### src/rtl/video_timing_pkg.sv
`default_nettype none
// +----------------------------------------------------------------------------+
// | Module      : video_timing_pkg                                             |
// | Description : Shared raster timing defaults (640x480@60), counter widths,  |
// |               controller state encoding and the registered output bundle   |
// |               used by the timing generator and the VRAM line buffer.       |
// | Revision    : 1.0 - initial release                                        |
// +----------------------------------------------------------------------------+
package video_timing_pkg;

   // Default 640x480@60 timing (pixel clock 25.175 MHz)
   localparam int c_h_visible = 640;
   localparam int c_h_front   = 16;
   localparam int c_h_sync    = 96;
   localparam int c_h_back    = 48;
   localparam int c_v_visible = 480;
   localparam int c_v_front   = 10;
   localparam int c_v_sync    = 2;
   localparam int c_v_back    = 33;
   localparam int c_prefetch  = 2;

   // Counter widths; these bound H_TOTAL and V_TOTAL
   localparam int c_h_bits = 11;
   localparam int c_v_bits = 10;

   typedef enum logic [0:0] {
      ST_RESET = 1'b0,
      ST_RUN   = 1'b1
   } vga_state_e;

   // Everything the generator presents downstream, registered as one bundle
   typedef struct packed {
      logic                hsync;
      logic                vsync;
      logic                vblank;
      logic                display_active;
      logic                even_odd;
      logic [c_h_bits-1:0] h_count;
      logic [c_v_bits-1:0] v_count;
      logic                line_start;
      logic                frame_start;
      logic                frame_end;
   } vga_out_t;

   // Idle bundle: counters zero, syncs at their inactive level, no strobes
   function automatic vga_out_t vga_out_reset(input logic hsync_pol, input logic vsync_pol);
      vga_out_t r;
      r       = '0;
      r.hsync = ~hsync_pol;
      r.vsync = ~vsync_pol;
      return r;
   endfunction

endpackage
`default_nettype wire

### src/rtl/vga_timing_generator_if.sv
`default_nettype none
// +----------------------------------------------------------------------------+
// | Module      : vga_timing_generator_if                                      |
// | Description : Raster timing bundle between the timing generator (master)   |
// |               and its consumer (slave).                                    |
// |   pix_ce, enable       : run controls, driven by the slave side           |
// |   HSYNC, VSYNC         : syncs, polarity set by generator parameters      |
// |   vblank               : fetch window (high = pixel data required)        |
// |   displayActive        : high on visible pixels                           |
// |   evenOrOdd            : line parity for bank select                      |
// |   horizontalCount/verticalCount : current pixel / line index             |
// |   lineStart, frameStart, frameEnd : single-cycle position strobes        |
// | Revision    : 1.0 - initial release                                        |
// +----------------------------------------------------------------------------+
interface vga_timing_generator_if;
   import video_timing_pkg::*;

   logic                pix_ce;
   logic                enable;
   logic                HSYNC;
   logic                VSYNC;
   logic                vblank;
   logic                displayActive;
   logic                evenOrOdd;
   logic [c_h_bits-1:0] horizontalCount;
   logic [c_v_bits-1:0] verticalCount;
   logic                lineStart;
   logic                frameStart;
   logic                frameEnd;

   modport master (
      input  pix_ce, enable,
      output HSYNC, VSYNC, vblank, displayActive, evenOrOdd,
             horizontalCount, verticalCount, lineStart, frameStart, frameEnd
   );

   modport slave (
      output pix_ce, enable,
      input  HSYNC, VSYNC, vblank, displayActive, evenOrOdd,
             horizontalCount, verticalCount, lineStart, frameStart, frameEnd
   );

endinterface
`default_nettype wire

### src/rtl/raster_counter.sv
`default_nettype none
// +----------------------------------------------------------------------------+
// | Module      : raster_counter                                               |
// | Description : Wrap counter 0..TOTAL-1 with terminal-count carry.           |
// |   clk, rst : clock, synchronous active-high reset                         |
// |   i_clr    : synchronous clear to zero (priority over i_inc)              |
// |   i_inc    : advance by one, wrapping after TOTAL-1                        |
// |   o_count  : current count                                                 |
// |   o_carry  : high while count == TOTAL-1 (not qualified by i_inc)          |
// | Revision    : 1.0 - initial release                                        |
// +----------------------------------------------------------------------------+
module raster_counter #(
   parameter int WIDTH = 11,
   parameter int TOTAL = 800
) (
   input  wire logic             clk,
   input  wire logic             rst,
   input  wire logic             i_clr,
   input  wire logic             i_inc,
   output logic      [WIDTH-1:0] o_count,
   output logic                  o_carry
);

   localparam logic [WIDTH-1:0] c_last = WIDTH'(TOTAL - 1);

   logic [WIDTH-1:0] count_q;
   logic [WIDTH-1:0] count_d;
   logic             w_at_last;

   assign w_at_last = (count_q == c_last);

   always_comb begin
      count_d = count_q;
      if (i_clr) begin
         count_d = '0;
      end else if (i_inc) begin
         count_d = w_at_last ? '0 : count_q + 1'b1;
      end
   end

   always_ff @(posedge clk) begin
      if (rst) begin
         count_q <= '0;
      end else begin
         count_q <= count_d;
      end
   end

   assign o_count = count_q;
   assign o_carry = w_at_last;

endmodule
`default_nettype wire

### src/rtl/vga_timing_generator.sv
`default_nettype none
// +----------------------------------------------------------------------------+
// | Module      : vga_timing_generator                                         |
// | Description : Raster timing source. Counts pixels/lines on enabled cycles  |
// |               and presents syncs, fetch window, parity and position        |
// |               strobes, all registered one enabled cycle behind the         |
// |               counters.                                                    |
// |   clk, rst : pixel clock, synchronous active-high reset                   |
// |   vif      : vga_timing_generator_if.master (run controls in, timing out) |
// | Revision    : 1.0 - initial release                                        |
// +----------------------------------------------------------------------------+
module vga_timing_generator
   import video_timing_pkg::*;
#(
   parameter int   H_VISIBLE = c_h_visible,
   parameter int   H_FRONT   = c_h_front,
   parameter int   H_SYNC    = c_h_sync,
   parameter int   H_BACK    = c_h_back,
   parameter int   V_VISIBLE = c_v_visible,
   parameter int   V_FRONT   = c_v_front,
   parameter int   V_SYNC    = c_v_sync,
   parameter int   V_BACK    = c_v_back,
   parameter int   PREFETCH  = c_prefetch,
   parameter logic HSYNC_POL = 1'b0,
   parameter logic VSYNC_POL = 1'b0
) (
   input  wire logic              clk,
   input  wire logic              rst,
   vga_timing_generator_if.master vif
);

   localparam int c_h_total = H_VISIBLE + H_FRONT + H_SYNC + H_BACK;
   localparam int c_v_total = V_VISIBLE + V_FRONT + V_SYNC + V_BACK;

   // 12/11-bit copies so window ends equal to 2048/1024 still compare correctly
   localparam logic [11:0] c_hs_start  = 12'(H_VISIBLE + H_FRONT);
   localparam logic [11:0] c_hs_stop   = 12'(H_VISIBLE + H_FRONT + H_SYNC);
   localparam logic [10:0] c_vs_start  = 11'(V_VISIBLE + V_FRONT);
   localparam logic [10:0] c_vs_stop   = 11'(V_VISIBLE + V_FRONT + V_SYNC);
   localparam logic [11:0] c_h_total_w = 12'(c_h_total);
   // Pixel at which HSYNC has just gone inactive (wraps to 0 when H_BACK is 0)
   localparam logic [c_h_bits-1:0] c_hs_release =
      c_h_bits'((H_VISIBLE + H_FRONT + H_SYNC) % c_h_total);

   generate
      if (c_h_total > 2048) begin : g_h_total_check
         $error("vga_timing_generator: H_TOTAL exceeds 2048");
      end
      if (c_v_total > 1024) begin : g_v_total_check
         $error("vga_timing_generator: V_TOTAL exceeds 1024");
      end
      if ((PREFETCH < 0) || (PREFETCH > H_FRONT + H_SYNC + H_BACK)) begin : g_prefetch_check
         $error("vga_timing_generator: PREFETCH outside 0..H_FRONT+H_SYNC+H_BACK");
      end
   endgenerate

   vga_state_e          state_q;
   vga_state_e          state_d;
   vga_out_t            out_q;
   vga_out_t            out_d;
   vga_out_t            w_raster;

   logic                w_cnt_clr;
   logic                w_h_inc;
   logic                w_v_inc;
   logic                w_h_last;
   logic                w_v_last;
   logic [c_h_bits-1:0] w_h;
   logic [c_v_bits-1:0] w_v;
   logic [11:0]         w_h12;
   logic [10:0]         w_v11;
   logic [11:0]         w_la_sum;
   logic [c_h_bits-1:0] w_la_h;
   logic [c_v_bits-1:0] w_la_v;

   raster_counter #(
      .WIDTH (c_h_bits),
      .TOTAL (c_h_total)
   ) u_h_counter (
      .clk     (clk),
      .rst     (rst),
      .i_clr   (w_cnt_clr),
      .i_inc   (w_h_inc),
      .o_count (w_h),
      .o_carry (w_h_last)
   );

   // Line advances on the cycle the pixel counter wraps
   assign w_v_inc = w_h_inc & w_h_last;

   raster_counter #(
      .WIDTH (c_v_bits),
      .TOTAL (c_v_total)
   ) u_v_counter (
      .clk     (clk),
      .rst     (rst),
      .i_clr   (w_cnt_clr),
      .i_inc   (w_v_inc),
      .o_count (w_v),
      .o_carry (w_v_last)
   );

   assign w_h12 = {1'b0, w_h};
   assign w_v11 = {1'b0, w_v};

   // Lookahead position PREFETCH pixels ahead. PREFETCH is below H_TOTAL, so
   // at most one line wrap can occur.
   always_comb begin
      w_la_sum = w_h12 + 12'(PREFETCH);
      w_la_h   = w_la_sum[c_h_bits-1:0];
      w_la_v   = w_v;
      if (w_la_sum >= c_h_total_w) begin
         w_la_h = c_h_bits'(w_la_sum - c_h_total_w);
         w_la_v = w_v_last ? '0 : w_v + 1'b1;
      end
   end

   // Timing bundle for the current counter position
   always_comb begin
      w_raster                = out_q;
      w_raster.hsync          = ((w_h12 >= c_hs_start) && (w_h12 < c_hs_stop)) ? HSYNC_POL : ~HSYNC_POL;
      w_raster.vsync          = ((w_v11 >= c_vs_start) && (w_v11 < c_vs_stop)) ? VSYNC_POL : ~VSYNC_POL;
      w_raster.display_active = (w_h12 < 12'(H_VISIBLE)) && (w_v11 < 11'(V_VISIBLE));
      w_raster.vblank         = ({1'b0, w_la_h} < 12'(H_VISIBLE)) && ({1'b0, w_la_v} < 11'(V_VISIBLE));
      w_raster.h_count        = w_h;
      w_raster.v_count        = w_v;
      w_raster.line_start     = (w_h == '0);
      w_raster.frame_start    = (w_h == '0) && (w_v == '0);
      w_raster.frame_end      = (w_h == '0) && (w_v11 == 11'(V_VISIBLE));
      if ((w_h == '0) && (w_v == '0)) begin
         w_raster.even_odd = 1'b0;
      end else if (w_h == c_hs_release) begin
         w_raster.even_odd = ~out_q.even_odd;
      end else begin
         w_raster.even_odd = out_q.even_odd;
      end
   end

   // Controller: RESET holds counters at zero for one enabled cycle before
   // RUN starts counting from (0,0). Nothing moves while pix_ce is low.
   always_comb begin
      state_d   = state_q;
      out_d     = out_q;
      w_cnt_clr = 1'b0;
      w_h_inc   = 1'b0;
      if (vif.pix_ce) begin
         if (!vif.enable) begin
            state_d   = ST_RESET;
            w_cnt_clr = 1'b1;
            out_d     = vga_out_reset(HSYNC_POL, VSYNC_POL);
         end else begin
            case (state_q)
               ST_RESET: begin
                  state_d = ST_RUN;
               end
               ST_RUN: begin
                  w_h_inc = 1'b1;
                  out_d   = w_raster;
               end
               default: begin
                  state_d = ST_RESET;
               end
            endcase
         end
      end
   end

   always_ff @(posedge clk) begin
      if (rst) begin
         state_q <= ST_RESET;
         out_q   <= vga_out_reset(HSYNC_POL, VSYNC_POL);
      end else begin
         state_q <= state_d;
         out_q   <= out_d;
      end
   end

   assign vif.HSYNC           = out_q.hsync;
   assign vif.VSYNC           = out_q.vsync;
   assign vif.vblank          = out_q.vblank;
   assign vif.displayActive   = out_q.display_active;
   assign vif.evenOrOdd       = out_q.even_odd;
   assign vif.horizontalCount = out_q.h_count;
   assign vif.verticalCount   = out_q.v_count;
   assign vif.lineStart       = out_q.line_start;
   assign vif.frameStart      = out_q.frame_start;
   assign vif.frameEnd        = out_q.frame_end;

endmodule
`default_nettype wire

### src/flat_wrapper.sv
// flat-port wrapper written by rule: the top's interface ports become plain ports
module vga_timing_generator_flat import video_timing_pkg::*;
#(
   parameter int   H_VISIBLE = c_h_visible,
   parameter int   H_FRONT   = c_h_front,
   parameter int   H_SYNC    = c_h_sync,
   parameter int   H_BACK    = c_h_back,
   parameter int   V_VISIBLE = c_v_visible,
   parameter int   V_FRONT   = c_v_front,
   parameter int   V_SYNC    = c_v_sync,
   parameter int   V_BACK    = c_v_back,
   parameter int   PREFETCH  = c_prefetch,
   parameter logic HSYNC_POL = 1'b0,
   parameter logic VSYNC_POL = 1'b0
)
  (clk, rst, vif_pix_ce, vif_enable, vif_HSYNC, vif_VSYNC, vif_vblank, vif_displayActive, vif_evenOrOdd, vif_horizontalCount, vif_verticalCount, vif_lineStart, vif_frameStart, vif_frameEnd);
  vga_timing_generator_if vif_i ();
  input  wire logic clk;
  input  wire logic rst;
  input wire logic [$bits(vif_i.pix_ce)-1:0] vif_pix_ce;
  input wire logic [$bits(vif_i.enable)-1:0] vif_enable;
  output wire logic [$bits(vif_i.HSYNC)-1:0] vif_HSYNC;
  output wire logic [$bits(vif_i.VSYNC)-1:0] vif_VSYNC;
  output wire logic [$bits(vif_i.vblank)-1:0] vif_vblank;
  output wire logic [$bits(vif_i.displayActive)-1:0] vif_displayActive;
  output wire logic [$bits(vif_i.evenOrOdd)-1:0] vif_evenOrOdd;
  output wire logic [$bits(vif_i.horizontalCount)-1:0] vif_horizontalCount;
  output wire logic [$bits(vif_i.verticalCount)-1:0] vif_verticalCount;
  output wire logic [$bits(vif_i.lineStart)-1:0] vif_lineStart;
  output wire logic [$bits(vif_i.frameStart)-1:0] vif_frameStart;
  output wire logic [$bits(vif_i.frameEnd)-1:0] vif_frameEnd;
  assign vif_i.pix_ce = vif_pix_ce;
  assign vif_i.enable = vif_enable;
  assign vif_HSYNC = vif_i.HSYNC;
  assign vif_VSYNC = vif_i.VSYNC;
  assign vif_vblank = vif_i.vblank;
  assign vif_displayActive = vif_i.displayActive;
  assign vif_evenOrOdd = vif_i.evenOrOdd;
  assign vif_horizontalCount = vif_i.horizontalCount;
  assign vif_verticalCount = vif_i.verticalCount;
  assign vif_lineStart = vif_i.lineStart;
  assign vif_frameStart = vif_i.frameStart;
  assign vif_frameEnd = vif_i.frameEnd;
  vga_timing_generator #(.H_VISIBLE(H_VISIBLE), .H_FRONT(H_FRONT), .H_SYNC(H_SYNC), .H_BACK(H_BACK), .V_VISIBLE(V_VISIBLE), .V_FRONT(V_FRONT), .V_SYNC(V_SYNC), .V_BACK(V_BACK), .PREFETCH(PREFETCH), .HSYNC_POL(HSYNC_POL), .VSYNC_POL(VSYNC_POL)) u_core (.clk(clk), .rst(rst), .vif(vif_i));
endmodule
### config.mk
export PLATFORM = ihp-sg13g2
export DESIGN_NAME = vga_timing_generator_flat
export DESIGN_NICKNAME = d
export VERILOG_FILES = /design/src/rtl/video_timing_pkg.sv /design/src/rtl/vga_timing_generator_if.sv /design/src/rtl/raster_counter.sv /design/src/rtl/vga_timing_generator.sv /design/src/flat_wrapper.sv
export SDC_FILE = /design/constraint.sdc
export NUM_CORES = 1
export LEC_CHECK = 0
export BUFFER_PORTS_ARGS = -buffer_cell sg13g2_buf_4
export CAP_MARGIN = 20
export CORE_ASPECT_RATIO = 1.25
export CORE_MARGIN = 20
export CORE_UTILIZATION = 30
export CTS_BUF_LIST = sg13g2_buf_8
export CTS_CLUSTER_DIAMETER = 60
export DETAILED_ROUTE_END_ITERATION = 7
export RECOVER_POWER = 100
export SYNTH_ARGS = -nofsm -noshare
export SYNTH_HDL_FRONTEND = slang
export SYNTH_SLANG_ARGS = --single-unit
### constraint.sdc
create_clock -name clk -period 1.2 [get_ports clk]
set_clock_uncertainty 0.05 [all_clocks]
set_input_delay 0.06 -clock clk [delete_from_list [all_inputs] [get_ports clk]]
set_output_delay 0.06 -clock clk [all_outputs]
set_load 0.005 [all_outputs]
==> insert_results.sql, run 1 <==
INSERT INTO impl_metrics (metric_group, metric, value, unit) VALUES
('outcome', 'outcome', 'finished, violations left', ''),
('outcome', 'violations_in_the_final_reports', 'setup timing', ''),
('pwr', 'vdd_drop_max', '8960', 'uV'),
('clock_network', 'cts_buffers', '9', ''),
('logic_synthesis', 'synth_most_common_cell', 'nor2_1', ''),
('logic_synthesis', 'synth.cell_area', '0.00447', 'sq mm'),
('final_layout', 'final_layout_size_suffix_gt1_share', '10.6', '%'),
('floorplanning', 'tap-cell-count', '0', ''),
('run', 'drv.max_cap_violation_count', '0', ''),
('setup_path', 'critPathRequiredTime', '1200', 'ps'),
('final_layout', 'nNetsFinal', '415', ''),
('global_route', 'first_global_vias', '2180', ''),
('floorplanning', 'die-width', '149', 'microns'),
('logic_synthesis', 'synth_top_cell_by_area', 'dfrbpq_1', ''),
('clock_network', 'cts_tree', 'done', ''),
('floorplanning', 'initial_core_util', '31.0', '%'),
('sta', 'setup_ws', '-6.97', 'ps'),
('worst_hold_path', 'hold_path.startpoint', 'vif_pix_ce', ''),
('logic_synthesis', 'syn-mean-instance-area', '17.2', 'sq um'),
('final_layout', 'post_layout_instance_count_excluding_filler_cells', '416', ''),
('setup_path', 'worstSetupEndpointType', 'flip-flop', ''),
('routing', 'route.vias.total', '2250', ''),
('final_layout', 'syn2layout_area_growth', '36.7', '%'),
('sta', 'fanout_violations', '0', ''),
('sta', 'maxClockFrequency', '0.829', 'GHz'),
('placed_design', 'port-buffer-count', '32', ''),
('final_layout', 'fill_cells', '918', ''),
('setup_path', 'critical_path_arrival', '1210', 'ps'),
('logic_synthesis', 'synth_cells', '260', ''),
('clock_network', 'clock_tree.buffer_depth', '2', ''),
('placed_design', 'gp_routability_congestion', '0.473', ''),
('global_route', 'grt_max_degree', '9', ''),
('global_route', 'globalRouteTotalUtil', '4.72', '%'),
('logic_synthesis', 'synth-seq-cells', '51', ''),
('sta', 'max_slew.worst_pin.slew', '206', 'ps'),
('floorplanning', 'io_pins', '33', ''),
('floorplanning', 'die_area', '0.0263', 'sq mm'),
('global_route', 'total_global_routing_overflow', '0', ''),
('routing', 'drt_iter0_markers', '123', ''),
('placed_design', 'estimated_wirelength_of_the_detail_placed_design', '6990', 'microns'),
('routing', 'detail-route-antenna-nets', '0', ''),
('clock_network', 'insertion_delay', '180', 'ps'),
('routing', 'drc', '0', ''),
('floorplanning', 'placement_rows', '35', ''),
('routing', 'route.detailed.wl_per_inst', '21.4', 'microns'),
('placed_design', 'dp_cells', '387', ''),
('sta', 'min_period', '1210', 'ps'),
('routing', 'route.final.wire_length', '8910', 'microns'),
('logic_synthesis', 'yosys_most_used_dff', 'dfrbpq_1', ''),
('logic_synthesis', 'synth.distinct_cells', '28', ''),
('floorplanning', 'design.core.area', '0.0144', 'sq mm'),
('clock_network', 'ctsRootBufferMaster', 'buf_8', ''),
('sta', 'final-hold-violation-count', '0', ''),
('sta', 'finalSetupViolations', '1', ''),
('clock_network', 'cts.sink_count', '51', ''),
('setup_path', 'timing.critical_path.fanout_max', '4', ''),
('pwr', 'power.leakage', '540', 'nW'),
('setup_path', 'criticalPathCategory', 'reg -> reg', ''),
('pwr', 'report.power.total', '3.42', 'mW'),
('global_route', 'first_pass_grt_wire_length', '13900', 'microns'),
('sta', 'final_min_period_over_clock_period', '101', '%'),
('logic_synthesis', 'synth.cells.most_frequent', 'nor2_1, dfrbpq_1, a22oi_1', ''),
('routing', 'first_pass_iters', '4', ''),
('final_layout', 'antenna_cells_inserted', '0', ''),
('floorplanning', 'dieHeight', '176', 'microns'),
('sta', 'number_of_pins_exceeding_their_max_slew_limit_in_the_final_report', '0', ''),
('setup_path', 'crit_path_start_kind', 'flip-flop', ''),
('setup_path', 'cp-startpoint', 'u_core.u_h_counter.o_count[3]', ''),
('placed_design', 'dpl_worst_slack', '-9.04', 'ps'),
('clock_network', 'cts_htree_levels', '3', ''),
('placed_design', 'placedInstanceArea', '0.00565', 'sq mm');
## report_power, final
| group | internal (mW) | switching (mW) |
|---|---|---|
| clock network | 0.570 | 0.434 |
| logic | 0.0325 | 0.0717 |
| registers | 2.30 | 0.00285 |
## state kept, by name, summed over array words and instances, names as in the netlist
signal and flops:
u_core.u_h_counter.o_count 11, u_core.vif.horizontalCount 11, u_core.u_v_counter.o_count 10, u_core.vif.verticalCount 10, u_core.state_q 1, u_core.vif.HSYNC 1, u_core.vif.VSYNC 1, u_core.vif.displayActive 1
u_core.vif.evenOrOdd 1, u_core.vif.frameEnd 1, u_core.vif.frameStart 1, u_core.vif.lineStart 1, u_core.vif.vblank 1
## critical path, cell delays in order (launching register included)
cell and delay, ps:
dfrbpq_1 210, nand4_1 160, or4_1 290, nor3_2 120
nand2_1 80, xor2_1 110, nor2_1 60
## final cells by class
class / instances / area, sq um / share of cell area [%]
multi-input cells: 189 / 1900 / 31.2
clock buffers: 9 / 212 / 3.48
clock inverters: 7 / 38.1 / 0.624
repair buffers: 104 / 1040 / 17.1
inverters: 5 / 27.2 / 0.446
tie cells: 51 / 370 / 6.07
flip-flops and latches: 51 / 2510 / 41.1
## logic make-up (layout without fill, tap and decap cells)
logic type             after synthesis  in the layout  share of synthesized area [%]
buffers and inverters               19            125                           2.89
flip-flops                          51             51                           56.0
multiplexers                         1              1                          0.406
AO/OA/AOI/OAI                       42             42                           9.65
AND/OR/NAND/NOR                    128            128                           25.1
XOR/XNOR                            18             18                           5.85
other                                1             51                          0.163
## metrics by stage
| step | util, % | hold WS, ps |
|---|---|---|
| 6_report | 42.3 | 41.1 |
| 4_1_cts | 41.1 | 24.2 |
| 3_5_place_dp | 39.2 | 178 |
| 5_1_grt | 42.3 | 26.7 |
| 2_1_floorplan | - | 118 |
| 3_3_place_gp | 39.2 | 174 |
## cell usage in the layout (no fill, tap or decap), types with 6 or more instances in the layout
cell	netlist	final
nor3_1	8	6
o21ai_1	8	8
nand3_1	7	7
a22oi_1	21	21
tiehi	1	51
dlygate4sd2_1	0	29
nand2b_1	6	6
a21oi_1	10	10
nand2_1	18	17
buf_2	0	13
xnor2_1	7	7
inv_1	5	12
xor2_1	11	11
buf_8	0	10
nor2_1	52	49
nand4_1	9	9
dfrbpq_1	51	46
buf_1	14	56
## path summary, 6_finish.rpt
kind | end | slack (ps) | cells past startpoint
setup / recovery | u_core.u_v_counter.o_count[8] | -7 | 6
hold / removal | u_core.state_q | 40 | 3
setup reg to reg | u_core.u_v_counter.o_count[8] | -7 | 6
hold reg to reg | u_core.vif.displayActive | 250 | 2
## routing by layer
metal	wire (microns)	global-route usage [%]	vias up	part of all wire, %
Metal1	-	-	1202	-
Metal2	5210	13.2	996	58
Metal3	3410	6.41	52	38
Metal4	286	0	0	3.2
Metal5	0	0	-	0
## what timing repair did
action	4_1_cts	5_1_grt
gates resized for setup	3	21
pin swaps	0	20
endpoints found under the setup margin	9	29
setup buffers	0	12
hold endpoints to repair	2	0
hold buffers	1	0
Note: power is estimated with default switching activity, not from simulation.
==> inputs of run 2 (changes only) <==
--- a/config.mk
+++ b/config.mk
@@ -13,6 +13,7 @@
 export CTS_BUF_LIST = sg13g2_buf_8
 export CTS_CLUSTER_DIAMETER = 60
 export DETAILED_ROUTE_END_ITERATION = 7
+export PLACE_DENSITY = 0.55
 export RECOVER_POWER = 100
 export SYNTH_ARGS = -nofsm -noshare
 export SYNTH_HDL_FRONTEND = slang
==> constraint.sdc (replaced) <==
create_clock -name clk -period 1.2 [get_ports clk]
set_clock_uncertainty 0.05 [all_clocks]
set_input_delay 0.18 -clock clk [delete_from_list [all_inputs] [get_ports clk]]
set_output_delay 0.18 -clock clk [all_outputs]
set_load 0.005 [all_outputs]
==> insert_results.sql, run 2 (synthesis results as in run 1) <==
INSERT INTO impl_metrics (metric_group, metric, value, unit) VALUES
('outcome', 'outcome', 'finished, final reports clean', ''),
('pwr', 'power.leakage', '540', 'nW'),
('final_layout', 'syn2layout_area_growth', '36.6', '%'),
('routing', 'drc', '0', ''),
('sta', 'rsz0062_at_grt', 'yes', ''),
('routing', 'first_pass_iters', '4', ''),
('setup_path', 'criticalPathCategory', 'reg -> reg', ''),
('global_route', 'first_global_vias', '2200', ''),
('placed_design', 'estimated_wirelength_of_the_detail_placed_design', '7160', 'microns'),
('floorplanning', 'io_pins', '33', ''),
('run', 'drv.max_cap_violation_count', '0', ''),
('clock_network', 'ctsRootBufferMaster', 'buf_8', ''),
('clock_network', 'cts_buffers', '9', ''),
('setup_path', 'critPathRequiredTime', '1210', 'ps'),
('routing', 'route.detailed.wl_per_inst', '21.8', 'microns'),
('routing', 'avgViaCountPerCell', '5.25', ''),
('floorplanning', 'tap-cell-count', '0', ''),
('final_layout', 'mostFrequentLayoutCell', 'buf_1', ''),
('global_route', 'antenna_violations_before_repair', '0', ''),
('pwr', 'vdd_drop_max', '6720', 'uV'),
('sta', 'number_of_pins_exceeding_their_max_slew_limit_in_the_final_report', '0', ''),
('final_layout', 'post_layout_instance_count_excluding_filler_cells', '420', ''),
('final_layout', 'antenna_cells_inserted', '0', ''),
('setup_path', 'timing.critical_path.fanout_max', '3', ''),
('placed_design', 'gp_routability_congestion', '0.486', ''),
('sta', 'worst_hold_check_slack', '114', 'ps'),
('floorplanning', 'design.core.area', '0.0144', 'sq mm'),
('floorplanning', 'placement_rows', '35', ''),
('setup_path', 'worstSetupEndpointType', 'flip-flop', ''),
('sta', 'finalSetupTns', '0', 'ps'),
('sta', 'final-hold-violation-count', '0', ''),
('global_route', 'total_global_routing_overflow', '0', ''),
('worst_hold_path', 'hp-class', 'in -> reg', ''),
('clock_network', 'insertion_delay', '180', 'ps'),
('placed_design', 'placedInstanceArea', '0.00574', 'sq mm'),
('sta', 'maxClockFrequency', '0.836', 'GHz'),
('placed_design', 'dp_cells', '394', ''),
('final_layout', 'final_layout_size_suffix_gt1_share', '11.2', '%'),
('sta', 'final_min_period_over_clock_period', '99.7', '%'),
('global_route', 'first_pass_grt_wire_length', '14400', 'microns'),
('floorplanning', 'initial_core_util', '31.0', '%'),
('sta', 'setup_ws', '3.26', 'ps'),
('pwr', 'cellPowerDensity', '559', 'mW/mm^2'),
('final_layout', 'nNetsFinal', '421', ''),
('final_layout', 'most_frequent_cells_in_the_layout', 'buf_1, nor2_1, tiehi', ''),
('clock_network', 'clk_pin_slew_worst_paths', '30', 'ps'),
('global_route', 'grt_max_degree', '9', ''),
('placed_design', 'dpl_worst_slack', '-66.2', 'ps'),
('clock_network', 'cts_tree', 'done', ''),
('sta', 'slew_headroom', '92.4', '%'),
('sta', 'max_slew.worst_pin.slew', '189', 'ps'),
('setup_path', 'r2r_setup_slk', '3', 'ps'),
('sta', 'fanout_violations', '0', ''),
('setup_path', 'crit_path_start_kind', 'flip-flop', ''),
('sta', 'finalSetupViolations', '0', ''),
('global_route', 'globalRouteTotalUtil', '4.83', '%'),
('routing', 'detail-route-antenna-nets', '0', ''),
('final_layout', 'final_cell_area', '0.00610', 'sq mm'),
('routing', 'route.final.wire_length', '9140', 'microns'),
('clock_network', 'clock_tree.buffer_depth', '2', ''),
('final_layout', 'fill_cells', '920', ''),
('floorplanning', 'die_area', '0.0263', 'sq mm'),
('clock_network', 'cts_htree_levels', '3', ''),
('floorplanning', 'die-width', '149', 'microns'),
('sta', 'min_period', '1200', 'ps'),
('routing', 'route.vias.total', '2204', ''),
('routing', 'drt_iter0_markers', '88', ''),
('floorplanning', 'dieHeight', '176', 'microns'),
('placed_design', 'port-buffer-count', '32', ''),
('clock_network', 'cts.sink_count', '51', ''),
('setup_path', 'critical_path_arrival', '1210', 'ps');
[run 2: changes by cell type in the layout (fill, tap and decap cells not counted), moves of 2 or more]
cell	before	now
buf_1	56	63
dfrbpq_1	46	41
dfrbpq_2	5	10
nor2b_1	5	2
nor2b_2	0	3
nor4_1	1	4
nor4_2	4	1
buf_4	4	6
inv_1	12	10
nor2_1	49	51
nor2_2	3	1
[run 2: metrics by stage]
| step | total power [mW] | utilization, % |
|---|---|---|
| finish | 3.41 | 42.3 |
| global route | 3.50 | 42.3 |
| CTS | 3.43 | 41.5 |
| detailed placement | 2.44 | 39.8 |
| global placement | 2.43 | 39.8 |
| floorplan | 2.39 | - |
[run 2: path summary, 6_finish.rpt]
path,end,startpoint,cells after the start
setup / recovery,u_core.u_v_counter.o_count[1],u_core.state_q,8
hold / removal,u_core.vif.verticalCount[0],rst,2
setup reg to reg,u_core.u_v_counter.o_count[1],u_core.state_q,8
hold reg to reg,u_core.vif.displayActive,u_core.vif.displayActive,2
[run 2: area by class of cell]
type / count / area, sq um / area share (%)
clock inverter: 5 / 27.2 / 0.446
tie: 51 / 370 / 6.07
sequential: 51 / 2520 / 41.3
timing repair buffer: 110 / 1070 / 17.6
clock buffer: 9 / 212 / 3.48
inverter: 5 / 27.2 / 0.446
multi-input combinational: 189 / 1870 / 30.7
[run 2: report_power, final]
group	internal, mW	total, mW	switching, mW
clock network	0.565	0.998	0.433
logic	0.0343	0.105	0.0704
registers	2.30	2.31	0.00308
total	2.90	3.41	0.507
[run 2: metal layers]
layer	wire length [microns]	vias up	GRT usage (%)
Metal1	-	1214	-
Metal2	5270	948	12.9
Metal3	3690	42	7.04
Metal4	180	0	0
Metal5	0	-	0
[run 2: worst max-delay path, cell delays in order (launching register included)]
cell,delay [ps]
dfrbpq_1,190
nand4_1,150
buf_4,120
buf_1,80
nor2_1,120
nor2b_2,170
nand2_2,60
xor2_1,100
nor2_1,50
[run 2: repair_timing]
action                     CTS  global route
hold buffers                 0             0
setup endpoints to repair    8            22
pin swaps                    6            22
setup buffers                0            14
gates resized for setup      3            21
hold endpoints to repair     0             0
==> inputs of run 3 (changes only) <==
--- a/config.mk
+++ b/config.mk
@@ -5,15 +5,15 @@
 export SDC_FILE = /design/constraint.sdc
 export NUM_CORES = 1
 export LEC_CHECK = 0
-export BUFFER_PORTS_ARGS = -buffer_cell sg13g2_buf_4
 export CAP_MARGIN = 20
 export CORE_ASPECT_RATIO = 1.25
 export CORE_MARGIN = 20
-export CORE_UTILIZATION = 30
+export CORE_UTILIZATION = 57
 export CTS_BUF_LIST = sg13g2_buf_8
 export CTS_CLUSTER_DIAMETER = 60
 export DETAILED_ROUTE_END_ITERATION = 7
-export PLACE_DENSITY = 0.55
+export DONT_BUFFER_PORTS = 1
+export PLACE_DENSITY = 0.85
 export RECOVER_POWER = 100
 export SYNTH_ARGS = -nofsm -noshare
 export SYNTH_HDL_FRONTEND = slang
==> insert_results.sql, run 3 (synthesis results as in run 1) <==
INSERT INTO impl_metrics (metric_group, metric, value, unit) VALUES
('worst_hold_path', 'hold_path.startpoint', 'rst', ''),
('routing', 'detail-route-antenna-nets', '0', ''),
('setup_path', 'crit_chain', 'nand4_1 > or4_1 > nor3_2 > nand2_1 > xor2_1 > nor2_1', ''),
('setup_path', 'worst_path_max_delay_cell', 'or4_1', ''),
('clock_network', 'clk_pin_slew_worst_paths', '30', 'ps'),
('clock_network', 'post_cts_hold_buffer_count', '0', ''),
('setup_path', 'timing.reg2reg.worst_path_depth', '6', ''),
('final_layout', 'post_layout_instance_count_excluding_filler_cells', '379', ''),
('setup_path', 'critical_path_arrival', '1250', 'ps'),
('sta', 'rsz0062_at_grt', 'yes', ''),
('clock_network', 'clock_tree.buffer_depth', '2', ''),
('sta', 'final_min_period_over_clock_period', '104', '%'),
('placed_design', 'estimated_wirelength_of_the_detail_placed_design', '6500', 'microns'),
('clock_network', 'insertion_delay', '180', 'ps'),
('final_layout', 'fill_cells', '318', ''),
('clock_network', 'cts_tree', 'done', ''),
('global_route', 'antenna_violations_before_repair', '0', ''),
('floorplanning', 'dieHeight', '139', 'microns'),
('pwr', 'power.leakage', '147', 'nW'),
('routing', 'avgViaCountPerCell', '5.87', ''),
('floorplanning', 'die_area', '0.0166', 'sq mm'),
('pwr', 'cellPowerDensity', '600', 'mW/mm^2'),
('setup_path', 'worstSetupEndpointType', 'flip-flop', ''),
('pwr', 'combPwrFrac', '2.4', '%'),
('final_layout', 'final_core_util', '75.5', '%'),
('final_layout', 'final_layout_size_suffix_gt1_share', '14.8', '%'),
('routing', 'route.vias.total', '2223', ''),
('setup_path', 'worstReg2RegEnd', 'u_core.u_v_counter.o_count[8]', ''),
('routing', 'first_pass_iters', '4', ''),
('setup_path', 'critPathBufInv', '0', ''),
('setup_path', 'criticalPathCategory', 'reg -> reg', ''),
('global_route', 'total_global_routing_overflow', '0', ''),
('placed_design', 'dp_cells', '349', ''),
('clock_network', 'cts.sink_count', '51', ''),
('routing', 'drt_iter0_markers', '163', ''),
('sta', 'fanout_violations', '0', ''),
('global_route', 'grt_max_degree', '30', ''),
('routing', 'drc', '0', ''),
('placed_design', 'port-buffer-count', '0', ''),
('setup_path', 'critical_path.reg2reg.startpoint', 'u_core.u_h_counter.o_count[3]', ''),
('pwr', 'intPower', '2.89', 'mW'),
('floorplanning', 'tap-cell-count', '0', ''),
('sta', 'final-hold-violation-count', '0', ''),
('sta', 'min_period', '1250', 'ps'),
('setup_path', 'r2r_setup_slk', '-50', 'ps'),
('worst_hold_path', 'hp-class', 'in -> reg', ''),
('pwr', 'share_clk_of_total_power', '29.0', '%'),
('floorplanning', 'placement_rows', '25', ''),
('routing', 'metal3_length', '3230', 'microns'),
('sta', 'worst_hold_check_slack', '8.90', 'ps'),
('outcome', 'outcome', 'finished, violations left', ''),
('clock_network', 'cts_htree_levels', '3', ''),
('floorplanning', 'io_pins', '33', ''),
('pwr', 'power.switching_fraction', '14.1', '%'),
('floorplanning', 'die-width', '119', 'microns'),
('global_route', 'first_pass_grt_wire_length', '13300', 'microns'),
('floorplanning', 'initial_core_util', '60.0', '%'),
('final_layout', 'most_frequent_cells_in_the_layout', 'tiehi, buf_1, nor2_1', ''),
('routing', 'route.detailed.wl_per_inst', '23.3', 'microns'),
('setup_path', 'cp-startpoint', 'u_core.u_h_counter.o_count[3]', ''),
('sta', 'maxClockFrequency', '0.801', 'GHz'),
('sta', 'setup_ws', '-48.1', 'ps'),
('pwr', 'sequentialPowerShare', '68.6', '%'),
('setup_path', 'crit_path_start_kind', 'flip-flop', ''),
('setup_path', 'cp.depth', '6', ''),
('routing', 'detail_route.wirelength.metal2', '4930', 'microns'),
('outcome', 'violations_in_the_final_reports', 'setup timing', ''),
('final_layout', 'nNetsFinal', '380', ''),
('floorplanning', 'design.core.area', '0.00744', 'sq mm'),
('pwr', 'switchingPower', '476', 'uW'),
('final_layout', 'area_taken_by_multi_input_logic_gates', '0.00191', 'sq mm'),
('setup_path', 'critical-path-top-delay-family', 'simple AND/OR/NAND/NOR gates', ''),
('global_route', 'first_global_vias', '2046', ''),
('final_layout', 'syn2layout_area_growth', '25.8', '%'),
('clock_network', 'ctsRootBufferMaster', 'buf_8', ''),
('sta', 'max_slew.worst_pin.slew', '243', 'ps'),
('clock_network', 'cts_buffers', '9', ''),
('worst_hold_path', 'worst_hold_path_endpoint', 'u_core.vif.horizontalCount[6]', ''),
('final_layout', 'layout.area.seq', '0.00251', 'sq mm'),
('sta', 'slew_headroom', '90.3', '%'),
('routing', 'dr_wl_metal4', '641', 'microns'),
('setup_path', 'max_stage_delay', '310', 'ps'),
('setup_path', 'critPathRequiredTime', '1200', 'ps'),
('worst_hold_path', 'whs_path_depth', '1', ''),
('routing', 'route.final.wire_length', '8840', 'microns'),
('run', 'drv.max_cap_violation_count', '0', ''),
('final_layout', 'mostFrequentLayoutCell', 'tiehi', ''),
('sta', 'number_of_pins_exceeding_their_max_slew_limit_in_the_final_report', '0', ''),
('placed_design', 'gp_routability_congestion', '0.493', ''),
('placed_design', 'dpl_worst_slack', '-63.9', 'ps'),
('final_layout', 'antenna_cells_inserted', '0', ''),
('setup_path', 'timing.critical_path.fanout_max', '4', ''),
('pwr', 'vdd_drop_max', '8540', 'uV'),
('sta', 'finalSetupViolations', '7', ''),
('global_route', 'globalRouteTotalUtil', '7.26', '%');
-- run 3: changes by cell type in the layout (fill, tap and decap cells not counted), sizes merged --
cell / change
buf: -12
dlygate4sd2: -29
-- run 3: area by class of cell --
| class | instances | area share [%] |
|---|---|---|
| Multi-Input combinational cell | 189 | 34.0 |
| Clock inverter | 5 | 0.484 |
| Tie cell | 51 | 6.59 |
| Timing Repair Buffer | 69 | 9.92 |
| Inverter | 5 | 0.484 |
| Clock buffer | 9 | 3.78 |
| Sequential cell | 51 | 44.8 |
-- run 3: per-stage QoR --
stage	instance area (sq um)	setup TNS (ps)	power (mW)
final	5620	-117	3.37
after global routing	5620	-1110	3.45
after CTS	5420	0	3.38
after detailed placement	5130	-134	2.40
after global placement	5130	-63.0	2.40
after floorplan	4830	0	2.39
-- run 3: worst max-delay path by stage --
stage                                          to
finish              u_core.u_v_counter.o_count[8]
global route        u_core.u_v_counter.o_count[8]
CTS                 u_core.u_v_counter.o_count[9]
detailed placement  u_core.u_v_counter.o_count[9]
global placement            u_core.vif.frameStart
floorplan           u_core.u_v_counter.o_count[6]
-- run 3: power by group through the flow --
stage	Combinational [mW]	Sequential, mW	Clock [mW]
finish	0.0810	2.31	0.978
global route	0.0912	2.31	1.05
floorplan	0.0577	2.33	0
detailed placement	0.0692	2.33	0
global placement	0.0682	2.33	0
CTS	0.0704	2.31	0.998
-- run 3: metal layers --
| metal | global-route usage (%) | part of all wire [%] | vias to the layer above |
|---|---|---|---|
| Metal5 | 0 | 0.36 | - |
| Metal4 | 0 | 7.3 | 4 |
| Metal3 | 9.75 | 37 | 102 |
| Metal2 | 20.6 | 56 | 986 |
| Metal1 | - | - | 1131 |
-- run 3: what timing repair did --
item,CTS,global route
gates resized for setup,5,35
pin swaps,4,25
endpoints found under the setup margin,6,32
setup buffers,3,14
-- run 3: worst reg2reg max path, stage by stage, from the launching register on --
cell      delay [ps]
dfrbpq_1         200
nand4_1          200
or4_1            320
nor3_2           120
nand2_1           90
xor2_1           100
nor2_1            50
